**config.mk**
```make
export PLATFORM = asap7
export DESIGN_NAME = keypad_hex_entry
export DESIGN_NICKNAME = d
export VERILOG_FILES = /design/src/rtl/keypad_hex_entry_pkg.sv /design/src/rtl/keypad_hex_entry_col_scanner.sv /design/src/rtl/keypad_hex_entry.sv
export SDC_FILE = /design/constraint.sdc
export NUM_CORES = 1
export LEC_CHECK = 0
export BUFFER_PORTS_ARGS = -buffer_cell BUFx2_ASAP7_75t_R
export CORE_ASPECT_RATIO = 0.8
export CORE_MARGIN = 1
export CORE_UTILIZATION = 25
export CORNER = TC
export CTS_CLUSTER_SIZE = 25
export DETAILED_ROUTE_END_ITERATION = 8
export GPL_TIMING_DRIVEN = 0
export PLACE_DENSITY = 0.4
export SLEW_MARGIN = 20
export SYNTH_ARGS = -nofsm -noshare
export SYNTH_HDL_FRONTEND = slang
export SYNTH_SLANG_ARGS = --single-unit
```
**constraint.sdc**
```tcl
# times in ps, capacitances in fF
create_clock -name clk -period 824 [get_ports clk]
set_input_delay 41.2 -clock clk [delete_from_list [all_inputs] [get_ports clk]]
set_output_delay 41.2 -clock clk [all_outputs]
set_load 2 [all_outputs]
```
**src/rtl/keypad_hex_entry_pkg.sv**
```systemverilog
// Shared definitions for the hex keypad entry block: FSM state codes,
// frame classes and the frame classification helper.
package keypad_hex_entry_pkg;

  localparam int unsigned KEY_W = 4;

  localparam logic [1:0] ST_IDLE     = 2'd0;
  localparam logic [1:0] ST_DEBOUNCE = 2'd1;
  localparam logic [1:0] ST_HELD     = 2'd2;
  localparam logic [1:0] ST_RELEASE  = 2'd3;

  typedef enum logic [1:0] {
    FC_NONE   = 2'd0,
    FC_SINGLE = 2'd1,
    FC_MULTI  = 2'd2
  } frame_class_t;

  typedef struct packed {
    frame_class_t     cls;
    logic [KEY_W-1:0] code;
  } frame_info_t;

  // hits[row*4+col] set where that intersection read low during the frame
  function automatic frame_info_t classify_frame(input logic [15:0] hits);
    frame_info_t info;
    info.cls  = FC_NONE;
    info.code = '0;
    for (int unsigned i = 0; i < 16; i++) begin
      if (hits[i]) begin
        if (info.cls == FC_NONE) begin
          info.cls  = FC_SINGLE;
          info.code = KEY_W'(i);
        end else begin
          info.cls = FC_MULTI;
        end
      end
    end
    return info;
  endfunction

endpackage

```
**src/rtl/keypad_hex_entry_col_scanner.sv**
```systemverilog
// Column scanner: scan divider, active-low column rotation, row synchronizer
// and per-frame accumulation of pressed intersections.
module keypad_col_scanner
  import keypad_hex_entry_pkg::*;
#(
  parameter int unsigned SCAN_DIV = 1000
) (
  input  logic             clk,
  input  logic             rst_n,
  input  logic [3:0]       row_n,
  output logic [3:0]       col_n,
  output logic             frame_end,
  output frame_class_t     frame_cls,
  output logic [KEY_W-1:0] frame_code
);

  localparam int unsigned DIV_W = $clog2(SCAN_DIV);

  logic [3:0]       row_s1;
  logic [3:0]       row_s2;
  logic [DIV_W-1:0] div;
  logic [1:0]       col;
  logic [1:0]       col_nx;
  logic [15:0]      mask;
  logic [15:0]      col_hits;
  logic [15:0]      frame_mask;
  logic             tick;
  frame_info_t      info;

  assign tick   = (div == DIV_W'(SCAN_DIV - 1));
  assign col_nx = col + 2'd1;

  always_comb begin
    col_hits = '0;
    for (int unsigned r = 0; r < 4; r++) begin
      col_hits[{r[1:0], col}] = ~row_s2[r];
    end
  end

  // The last column is folded in combinationally so the class is ready on the frame-end tick
  assign frame_mask = mask | col_hits;
  assign info       = classify_frame(frame_mask);
  assign frame_end  = tick && (col == 2'd3);
  assign frame_cls  = info.cls;
  assign frame_code = info.code;

  always_ff @(posedge clk) begin
    if (!rst_n) begin
      row_s1 <= '1;
      row_s2 <= '1;
      div    <= '0;
      col    <= '0;
      mask   <= '0;
      col_n  <= 4'b1110;
    end else begin
      row_s1 <= row_n;
      row_s2 <= row_s1;
      if (tick) begin
        div   <= '0;
        col   <= col_nx;
        col_n <= ~(4'b0001 << col_nx);
        mask  <= (col == 2'd3) ? '0 : frame_mask;
      end else begin
        div <= div + DIV_W'(1);
      end
    end
  end

endmodule

```
**src/rtl/keypad_hex_entry.sv**
```systemverilog
// 4x4 hex keypad entry: debounce FSM, accept pulse and 32-bit digit shift register.
// Optional auto-repeat while a key is held: define KEYPAD_AUTOREPEAT_EN.
module keypad_hex_entry
  import keypad_hex_entry_pkg::*;
#(
  parameter int unsigned SCAN_DIV        = 1000,
  parameter int unsigned DEBOUNCE_FRAMES = 4,
  parameter int unsigned REPEAT_FRAMES   = 25
) (
  input  logic             clk,
  input  logic             rst_n,
  input  logic [3:0]       row_n,
  input  logic             clear,
  output logic [3:0]       col_n,
  output logic             key_valid,
  output logic [KEY_W-1:0] key_code,
  output logic             key_down,
  output logic [31:0]      value
);

  localparam int unsigned CNT_W = $clog2(DEBOUNCE_FRAMES + 1);
  localparam logic [CNT_W-1:0] CNT_MAX = CNT_W'(DEBOUNCE_FRAMES);

  if (SCAN_DIV < 2 || DEBOUNCE_FRAMES < 1 || REPEAT_FRAMES < 1) begin : g_bad_params
    $error("keypad_hex_entry: illegal parameter value");
  end

  logic             frame_end;
  frame_class_t     frame_cls;
  logic [KEY_W-1:0] frame_code;
  logic             single_cand;

  logic [1:0]       state;
  logic [1:0]       state_n;
  logic [KEY_W-1:0] cand;
  logic [KEY_W-1:0] cand_n;
  logic [CNT_W-1:0] cnt;
  logic [CNT_W-1:0] cnt_n;
  logic [CNT_W-1:0] cnt_inc;
  logic             accept;

`ifdef KEYPAD_AUTOREPEAT_EN
  localparam int unsigned RPT_W = $clog2(REPEAT_FRAMES + 1);
  localparam logic [RPT_W-1:0] RPT_MAX = RPT_W'(REPEAT_FRAMES);
  logic [RPT_W-1:0] rpt;
  logic [RPT_W-1:0] rpt_n;
  logic [RPT_W-1:0] rpt_inc;
  assign rpt_inc = rpt + RPT_W'(1);
`endif

  keypad_col_scanner #(
    .SCAN_DIV (SCAN_DIV)
  ) u_scanner (
    .clk        (clk),
    .rst_n      (rst_n),
    .row_n      (row_n),
    .col_n      (col_n),
    .frame_end  (frame_end),
    .frame_cls  (frame_cls),
    .frame_code (frame_code)
  );

  assign cnt_inc     = cnt + CNT_W'(1);
  assign single_cand = (frame_cls == FC_SINGLE) && (frame_code == cand);

  always_comb begin
    state_n = state;
    cand_n  = cand;
    cnt_n   = cnt;
    accept  = 1'b0;
`ifdef KEYPAD_AUTOREPEAT_EN
    rpt_n   = rpt;
`endif
    if (frame_end) begin
      case (state)
        ST_IDLE: begin
          if (frame_cls == FC_SINGLE) begin
            cand_n = frame_code;
            if (DEBOUNCE_FRAMES == 1) begin
              state_n = ST_HELD;
              accept  = 1'b1;
            end else begin
              state_n = ST_DEBOUNCE;
              cnt_n   = CNT_W'(1);
            end
          end
        end
        ST_DEBOUNCE: begin
          if (single_cand) begin
            if (cnt_inc == CNT_MAX) begin
              state_n = ST_HELD;
              cnt_n   = '0;
              accept  = 1'b1;
            end else begin
              cnt_n = cnt_inc;
            end
          end else begin
            state_n = ST_IDLE;
            cnt_n   = '0;
          end
        end
        ST_HELD: begin
          if (frame_cls == FC_NONE) begin
            if (DEBOUNCE_FRAMES == 1) begin
              state_n = ST_IDLE;
              cnt_n   = '0;
            end else begin
              state_n = ST_RELEASE;
              cnt_n   = CNT_W'(1);
            end
          end
`ifdef KEYPAD_AUTOREPEAT_EN
          else if (single_cand) begin
            if (rpt_inc == RPT_MAX) begin
              accept = 1'b1;
              rpt_n  = '0;
            end else begin
              rpt_n = rpt_inc;
            end
          end else begin
            rpt_n = '0;
          end
`endif
        end
        default: begin
          if (frame_cls == FC_NONE) begin
            if (cnt_inc == CNT_MAX) begin
              state_n = ST_IDLE;
              cnt_n   = '0;
            end else begin
              cnt_n = cnt_inc;
            end
          end else begin
            state_n = ST_HELD;
            cnt_n   = '0;
          end
        end
      endcase
    end
`ifdef KEYPAD_AUTOREPEAT_EN
    // Every entry into HELD starts a fresh repeat interval
    if (state_n == ST_HELD && state != ST_HELD) begin
      rpt_n = '0;
    end
`endif
  end

  always_ff @(posedge clk) begin
    if (!rst_n) begin
      state     <= ST_IDLE;
      cand      <= '0;
      cnt       <= '0;
      key_valid <= 1'b0;
      key_code  <= '0;
      key_down  <= 1'b0;
      value     <= '0;
`ifdef KEYPAD_AUTOREPEAT_EN
      rpt       <= '0;
`endif
    end else begin
      state     <= state_n;
      cand      <= cand_n;
      cnt       <= cnt_n;
      key_valid <= accept;
      key_down  <= (state_n == ST_HELD) || (state_n == ST_RELEASE);
      if (accept) begin
        key_code <= cand_n;
      end
      if (clear) begin
        value <= accept ? {{(32 - KEY_W){1'b0}}, cand_n} : '0;
      end else if (accept) begin
        value <= {value[31-KEY_W:0], cand_n};
      end
`ifdef KEYPAD_AUTOREPEAT_EN
      rpt       <= rpt_n;
`endif
    end
  end

endmodule

```
==> out/metrics.cfg, run 1 <==
[synth]
synth_area_um2 = 71.0
ys_seq_area_share_pct = 35.3
synth_top_area_share_pct = 35.3
synth_nets = 578
synthTopCellsByArea = DFFHQNx1 35%, OA211x2 8.5%, OR3x1 5.7%, OA21x2 5.0%, INVx1 4.7%
yosysWarnings = 1
synth_cells = 571
ys_types = 41
synth_area_leader_cell = DFFHQNx1
syn_area_per_cell_um2 = 0.124
ys_seq_elements = 86

[sta]
fmax_ghz = 1.50
period_minus_slack_ps = 667
rsz0062_at_grt = false
maxSlewHeadroom_pct = 77.7
fin_skew_ps = 5.73
setup_violations = 0
slew_violations = 0
fin_crit_sh_pct = 80.9
hold_violations = 0
fin_tns_setup_ps = 0
tightest_slew_ps = 71.3
fin_hold_ws_ps = 9.44

[drt]
wl_per_cell_um = 2.17
wl_m4_um = 86
drtIter0Drc = 143
m3_length_um = 698
wl_um = 1620
drt_pass1_iterations = 4
viasPerCell = 7.11
antenna_left = 0
wl_m2_um = 799
vias = 5321
drc = 0

[grt]
grtUsagem4_pct = 1.70
top_usage_layer = M2
use_m2_pct = 14.8
grt_pass1_vias = 4800
grt_max_degree = 16
overflow = 0
gr-usage-all-layers_pct = 5.63
grtUsagem3_pct = 9.82
grt_pass1_wl_um = 2520

[floorplan]
die-area_um2 = 356
die_x_um = 20.8
chipHeight_um = 17.1
io_pins = 49
rows = 55
core_um2 = 279
start_util_pct = 25.4

[place]
dpl.hpwl_um = 1260
place_congestion = 0.554
port_buffers = 47

[critical_path]
arrival_ps = 721
reg2reg_setup_slack_ps = 157
startpoint = u_scanner.mask[0]
cp-endpoint = value[23]
criticalPathCategory = flip-flop to flip-flop
reg2reg_from = u_scanner.mask[0]
timing.rr.end = value[23]
start_kind = flip-flop
cp_max_fo = 10
reg2regPathDepth = 16
worstPathRequired_ps = 879
cp-end-kind = flip-flop

[cells_and_area]
drive_above_1_share_pct = 40.9
final_common_cell = DFFHQNx1
diodes = 0
final_cell_mix = 86 x DFFHQNx1, 77 x INVx1, 65 x BUFx2
syn2layout_area_growth_pct = 13.0
finish.net_count = 640

[power_and_ir_drop]
clockPowerShare_pct = 38.2
pwr-share-comb_pct = 8.9
p_leak_nw = 83.7
power_frac_seq_pct = 52.9
intPower_mw = 0.175
switching_share_pct = 25.4
irDropWorstVdd_mv = 0.952
powerDensity_mw_per_mm2 = 2930
switching_power_mw = 0.0597

[clocking]
htreeDepth = 3
clockBufferDepth = 2
cts_tree = done
clock_tree.root_cell = BUFx4
clk_pin_slew_ps = 29
clock_latency_ps = 67
ctsResizeCount = 0
cts.sinks = 86
cts_inserted_buffers = 9

[status]
run_status = complete, no violations

[hold_path]
min_path_type = input port to flip-flop

[flow_run]
cap_violations = 0

metrics by stage:
step	area (µm²)	total power [mW]	instances	utilization, %	worst slack (ps)
6_report	80.2	0.235	748	28.7	157
5_1_grt	80.2	0.242	748	28.7	134
4_1_cts	80.2	0.237	748	28.7	161
3_5_place_dp	77.6	0.150	728	27.8	161
3_3_place_gp	77.6	0.150	728	27.8	162
2_1_floorplan	71.0	0.147	571	-	208
cell families (layout without fill, tap and decap cells):
family | count (synthesis) | after routing | synth area share [%]
AND/OR/NAND/NOR | 216 | 216 | 28.5
AO/OA/AOI/OAI | 159 | 159 | 26.3
buffers and inverters | 105 | 172 | 8.69
flip-flops | 86 | 86 | 35.3
XOR/XNOR | 5 | 5 | 1.13
worst max-delay path: stages (launching register included):
cell	delay [ps]
DFFHQNx1	77
INVx1	29
AOI221x1	30
OA211x2	47
OA31x2	27
OR2x2	29
AO31x2	24
OR5x1	58
OA21x2	32
OR5x1	43
AO21x1	25
BUFx6f	23
AO32x1	30
OR5x2	74
NOR2x2	36
BUFx4f	34
OA211x2	29
layout make-up:
cell class                      instances  area [µm²]
Timing Repair Buffer                   51        3.72
Tap cell                              110        3.21
Sequential cell                        86        25.1
Buffer                                 26        2.65
Clock buffer                           12        1.68
Inverter                               79        3.51
Clock inverter                          4       0.612
Fill cell                            1331         199
Multi-Input combinational cell        380        39.8
layer usage:
metal	up-vias	part of all wire, %
M7	-	0
M6	0	0
M5	0	2.5
M4	44	5.3
M3	218	43
M2	2936	49
M1	2123	-
how the worst min path moves through the flow:
| stage | slack, ps | start | depth (start not counted) | endpoint |
|---|---|---|---|---|
| final | 9 | row_n[1] | 3 | u_scanner.row_s1[1] |
| after global routing | 2 | row_n[0] | 3 | u_scanner.row_s1[0] |
| after CTS | 4 | row_n[1] | 3 | u_scanner.row_s1[1] |
| after detailed placement | 47 | u_scanner.row_s1[3] | 1 | u_scanner.row_s2[3] |
| after global placement | 46 | u_scanner.row_s1[1] | 1 | u_scanner.row_s2[1] |
| after floorplan | 46 | u_scanner.row_s1[0] | 1 | u_scanner.row_s2[0] |
synth_stat cells (all sizes together):
library cell / number
INV: 79
AO32: 3
AO21: 31
OR3: 46
DFFHQN: 86
AOI21: 9
OAI21: 8
OA211: 52
AOI211: 2
NOR3: 1
AOI221: 1
OR5: 8
OA221: 1
AND4: 3
AND3: 28
OR4: 10
BUF: 26
OA22: 1
XNOR2: 2
OA31: 2
AND5: 3
AND2: 35
AO221: 4
OA21: 35
OR2: 20
AO211: 3
NOR2: 20
AO31: 4
NAND3: 4
OA33: 3
XOR2: 3
NAND2: 38
what timing repair did:
| item | in CTS | in global routing |
|---|---|---|
| hold endpoints to repair | 4 | 0 |
| hold buffers | 4 | 0 |
| setup buffers | 0 | 0 |
power groups by stage:
| stage | clock network, mW | registers, mW | logic [mW] |
|---|---|---|---|
| after floorplan | 0 | 0.130 | 0.0177 |
| after global placement | 0 | 0.130 | 0.0206 |
| after detailed placement | 0 | 0.130 | 0.0205 |
| after CTS | 0.0919 | 0.124 | 0.0209 |
| after global routing | 0.0961 | 0.124 | 0.0219 |
| final | 0.0896 | 0.124 | 0.0209 |
sequential cells by signal (all words and copies together) (netlist names):
signal and cells:
u_scanner.col 2, u_scanner.row_s1 4, cnt 3, u_scanner.div 10, u_scanner.mask 16, u_scanner.col_n 4
u_scanner.row_s2 4, state 1, key_valid 1, value 32, key_down 1, key_code 4
cand 4
No activity file was read; power rests on OpenSTA's default activity.
==> run 2: changes to the inputs <==
==> constraint.sdc (replaced) <==
# times in ps, capacitances in fF
create_clock -name clk -period 620 [get_ports clk]
set_input_delay 31 -clock clk [delete_from_list [all_inputs] [get_ports clk]]
set_output_delay 31 -clock clk [all_outputs]
set_load 2 [all_outputs]
==> out/metrics.cfg, run 2 (synthesis gave the netlist of run 1 again) <==
[drt]
wl_m2_um = 824
antenna_left = 0
wl_per_cell_um = 2.16
drc = 0
m3_length_um = 727
wl_m4_um = 88
viasPerCell = 7.01
wl_um = 1680
vias = 5442
drt_pass1_iterations = 4
drtIter0Drc = 140

[sta]
fmax_ghz = 1.60
maxSlewHeadroom_pct = 77.8
fin_crit_sh_pct = 101
period_minus_slack_ps = 627
slew_violations = 0
fin_skew_ps = 5.76
setup_violations = 33
layout_setup_ws_ps = -6.93
fin_hold_ws_ps = 16.1
rsz0062_at_grt = true
hold_violations = 0
tightest_slew_ps = 71.1

[grt]
gr-usage-all-layers_pct = 5.80
overflow = 0
grt_pass1_wl_um = 2590
grt_pass1_vias = 4967
grt_max_degree = 16

[flow_run]
cap_violations = 0

[clocking]
clk_pin_slew_ps = 29
clock_latency_ps = 67
cts.sinks = 86
htreeDepth = 3
clockBufferDepth = 2
cts_tree = done
cts_inserted_buffers = 9
clock_tree.root_cell = BUFx4

[status]
violations = negative setup slack
run_status = complete, but fails checks

[critical_path]
cp_cell_sequence = BUFx6f > AND2x4 > AO21x1 > OA21x2 > OA21x2 > OR3x1 > OA211x2 > OA211x2 > OR3x1 > OR4x1 > AO21x1 > BUFx6f > AO32x1 > OR5x2 > BUFx6f > BUFx6f > OR3x1 > OA211x2
cp_common_cell = BUFx6f
critPathTopFamily = compound AO/OA/AOI/OAI gates
arrival_ps = 688
worstPathRequired_ps = 681
cp_max_fo = 7
max_stage_delay_ps = 62
cp_num_buf_inv = 4
cp-end-kind = flip-flop
criticalPathCategory = flip-flop to flip-flop
start_kind = flip-flop
critPathSlowestCell = DFFHQNx1

[cells_and_area]
top_register = value
utilization_pct = 29.7
finish.net_count = 668
stdcell_area_um2 = 83.0
diodes = 0
reg_top3 = value: 32 flops, u_scanner.mask: 16 flops, u_scanner.div: 10 flops
fillers = 1358
syn2layout_area_growth_pct = 16.9
largest_reg_flops = 32
drive_above_1_share_pct = 44.1
final_common_cell = DFFHQNx1
final_cell_mix = 81 x DFFHQNx1, 77 x INVx1, 71 x BUFx2
final_cells = 776

[place]
post-place-cells = 728
placed_cell_area_um2 = 77.6
dpl.hpwl_um = 1260
dp_slack_ps = -43.1
port_buffers = 47
place_congestion = 0.554

[floorplan]
chipHeight_um = 17.1
io_pins = 49
die_x_um = 20.8
core_um2 = 279
rows = 55
start_util_pct = 25.4
die-area_um2 = 356

[hold_path]
min_path_type = input port to flip-flop

[power_and_ir_drop]
switching_share_pct = 25.4
pwr-share-comb_pct = 10.1
powerDensity_mw_per_mm2 = 3800
p_leak_nw = 89.2
power_frac_seq_pct = 52.3
irDropWorstVdd_mv = 1.27
clockPowerShare_pct = 37.6
intPower_mw = 0.236
switching_power_mw = 0.0801

==> run 2: changes by cell type in the layout (fill, tap and decap cells not counted) <==
cell,delta
INVx4,+1
AO21x1,-1
BUFx4f,-1
BUFx6f,+3
INVx3,-1
BUFx3,+18
DFFHQNx2,+5
NOR2x1,+1
BUFx12f,+1
DFFHQNx1,-5
BUFx2,+6
AO21x2,+1
==> run 2: final timing paths <==
path	end	slack [ps]	cells after the start	startpoint
max	value[7]	-7	18	u_scanner.col[0]
min	u_scanner.row_s1[1]	16	4	row_n[1]
max reg2reg	value[7]	-7	18	u_scanner.col[0]
min reg2reg	u_scanner.row_s2[2]	43	1	u_scanner.row_s1[2]
==> run 2: what timing repair did <==
item | 4_1_cts | 5_1_grt
gates resized for setup | 13 | 2
endpoints found under the setup margin | 37 | 41
pin swaps | 17 | 7
hold buffers | 8 | 1
setup buffers | 16 | 3
hold endpoints to repair | 4 | 1
gates cloned | 5 | 0
==> run 2: worst register-to-register path: stages (launching register included) <==
cell	delay [ps]
DFFHQNx1	62
BUFx6f	27
AND2x4	22
AO21x1	28
OA21x2	28
OA21x2	26
OR3x1	28
OA211x2	41
OA211x2	40
OR3x1	41
OR4x1	40
AO21x1	24
BUFx6f	21
AO32x1	29
OR5x2	51
BUFx6f	26
BUFx6f	23
OR3x1	29
OA211x2	36
==> run 2: area by class of cell <==
| class | count | area [µm²] | share of cell area, % |
|---|---|---|---|
| Clock buffer | 12 | 1.68 | 2.02 |
| Tap cell | 110 | 3.21 | 3.86 |
| Sequential cell | 86 | 25.2 | 30.3 |
| Clock inverter | 4 | 0.612 | 0.738 |
| Buffer | 25 | 2.71 | 3.27 |
| Multi-Input combinational cell | 381 | 39.9 | 48.0 |
| Inverter | 79 | 3.53 | 4.25 |
| Timing Repair Buffer | 79 | 6.25 | 7.54 |
==> run 2: metal layers <==
metal | global-route usage, % | share of wire [%] | vias to the layer above
M1 | - | - | 2180
M2 | 15.1 | 49 | 2966
M3 | 10.3 | 43 | 251
M4 | 1.70 | 5.2 | 45
M5 | 1.18 | 2.3 | 0
M6 | 0 | 0 | 0
M7 | 0 | 0 | -
==> run 2: per-stage QoR <==
stage               setup TNS (ps)  power, mW
finish                        -129      0.316
global route                  -739      0.326
CTS                          -78.6      0.318
detailed placement           -1425      0.200
global placement             -1408      0.200
floorplan                        0      0.196
==> run 2: power by group through the flow <==
stage | combinational [mW] | sequential, mW | clock, mW
CTS | 0.0310 | 0.165 | 0.122
global placement | 0.0273 | 0.172 | 0
global route | 0.0334 | 0.165 | 0.128
floorplan | 0.0235 | 0.172 | 0
finish | 0.0319 | 0.165 | 0.119
detailed placement | 0.0272 | 0.172 | 0
==> run 3: changes to the inputs <==
--- a/config.mk
+++ b/config.mk
@@ -14,6 +14,7 @@
 export DETAILED_ROUTE_END_ITERATION = 8
 export GPL_TIMING_DRIVEN = 0
 export PLACE_DENSITY = 0.4
+export SETUP_SLACK_MARGIN = 40.0
 export SLEW_MARGIN = 20
 export SYNTH_ARGS = -nofsm -noshare
 export SYNTH_HDL_FRONTEND = slang
==> out/metrics.cfg, run 3 (synthesis gave the netlist of run 1 again) <==
[cells_and_area]
final_common_cell = DFFHQNx1
top_register = value
final_cell_mix = 81 x DFFHQNx1, 77 x INVx1, 70 x BUFx2
regArea_um2 = 25.2
finish.net_count = 670
multiInputGateArea_um2 = 40.3
diodes = 0
drive_above_1_share_pct = 44.9
reg_top3 = value: 32 flops, u_scanner.mask: 16 flops, u_scanner.div: 10 flops
fillers = 1309
syn2layout_area_growth_pct = 17.5
largest_reg_flops = 32

[clocking]
cts.sinks = 86
clock_tree.root_cell = BUFx4
clockBufferDepth = 2
clock_latency_ps = 68
htreeDepth = 3
cts_inserted_buffers = 9
clk_pin_slew_ps = 30
cts_tree = done

[power_and_ir_drop]
intPower_mw = 0.242
total_power_mw = 0.325
switching_power_mw = 0.0826
p_leak_nw = 90.6
powerDensity_mw_per_mm2 = 3890
irDropWorstVdd_mv = 1.86
switching_share_pct = 25.4
power_frac_seq_pct = 50.8
clockPowerShare_pct = 39.6
pwr-share-comb_pct = 9.6

[hold_path]
hold_start = row_n[3]
whs_path_depth = 4
hold_end = u_scanner.row_s1[3]
min_path_type = input port to flip-flop

[sta]
hold_violations = 0
maxSlewHeadroom_pct = 77.2
fin_skew_ps = 5.20
setup_violations = 36
fin_hold_ws_ps = 15.1
layout_setup_ws_ps = -8.97
fmax_ghz = 1.59
tightest_slew_ps = 73.0
period_minus_slack_ps = 629
slew_violations = 0
fin_crit_sh_pct = 101
rsz0062_at_grt = true
fin_tns_setup_ps = -208

[drt]
antenna_left = 0
drc = 0
wl_per_cell_um = 2.21
viasPerCell = 7.08
drtIter0Drc = 142
vias = 5509
wl_um = 1720
drt_pass1_iterations = 4

[floorplan]
io_pins = 49
die-area_um2 = 356
core_um2 = 279
start_util_pct = 25.4
chipHeight_um = 17.1
die_x_um = 20.8
rows = 55

[grt]
grt_max_degree = 17
grtUsagem4_pct = 1.84
overflow = 0
grt_pass1_vias = 4980
top_usage_layer = M2
grt_pass1_wl_um = 2640
gr-usage-all-layers_pct = 5.94
use_m2_pct = 16.3
grtUsagem3_pct = 9.83

[status]
run_status = complete, but fails checks
violations = negative setup slack

[place]
dpl.hpwl_um = 1300
place_congestion = 0.547
port_buffers = 47

[critical_path]
worstPathRequired_ps = 675
timing.rr.end = value[10]
cp_max_fo = 10
arrival_ps = 684
reg2reg_setup_slack_ps = -9
reg2regPathDepth = 18
start_kind = flip-flop
cp-end-kind = flip-flop
reg2reg_from = u_scanner.col[0]
criticalPathCategory = flip-flop to flip-flop

[flow_run]
cap_violations = 0

-- run 3: power by group through the flow --
stage	registers (mW)	logic (mW)	clock network, mW
floorplan	0.172	0.0236	0
global placement	0.172	0.0276	0
detailed placement	0.172	0.0276	0
CTS	0.165	0.0307	0.132
global route	0.165	0.0326	0.137
finish	0.165	0.0311	0.129
-- run 3: what timing repair did --
item,in CTS,in global routing
setup buffers,17,3
pin swaps,15,5
resized for setup,18,3
cloned,4,1
hold buffers,9,0
endpoints found under the setup margin,41,41
hold endpoints to repair,5,0
-- run 3: routing by layer --
layer  wire (µm)  vias up  share of wire (%)
M4           104       42                6.0
M1             -     2187                  -
M3           696      241                 40
M7             0        -                  0
M6             0        0                  0
M5            41        0                2.4
M2           879     3039                 51
-- run 3: area by class of cell --
class / count / area share (%)
Multi-Input combinational cell: 382 / 48.3
Sequential cell: 86 / 30.1
Timing Repair Buffer: 79 / 7.41
Inverter: 79 / 4.21
Tap cell: 110 / 3.84
Buffer: 26 / 3.32
Clock buffer: 11 / 2.15
Clock inverter: 5 / 0.629
-- run 3: critical path, cell delays in order, from the launching register on --
cell and delay, ps:
DFFHQNx1 58, BUFx6f 25, INVx3 17, AO21x1 32, OA21x2 27, OA21x2 26, OR3x1 28, OA211x2 39
OA211x2 35, OR2x2 25, BUFx6f 20, OR5x1 43, AO21x1 26, BUFx6f 21, AO32x1 33, OR5x2 66
NOR2x2 29, BUFx6f 27, OA211x2 28
-- run 3: through the flow --
stage / worst slack (ps) / cell area (µm²) / instances / utilization, %
finish: -8.97 / 83.5 / 778 / 29.9
floorplan: 17.6 / 71.2 / 571 / -
global placement: -33.8 / 77.8 / 728 / 27.9
CTS: -16.8 / 83.1 / 774 / 29.8
global route: -27.0 / 83.5 / 778 / 29.9
detailed placement: -33.6 / 77.8 / 728 / 27.9
-- run 3: worst max path at each step --
| stage | slack (ps) | endpoint | from |
|---|---|---|---|
| 2_1_floorplan | 18 | value[27] | u_scanner.mask[0] |
| 3_3_place_gp | -34 | value[5] | u_scanner.row_s2[1] |
| 3_5_place_dp | -34 | value[6] | u_scanner.row_s2[1] |
| 4_1_cts | -17 | value[24] | u_scanner.mask[3] |
| 5_1_grt | -27 | value[21] | u_scanner.mask[3] |
| 6_report | -9 | value[10] | u_scanner.col[0] |
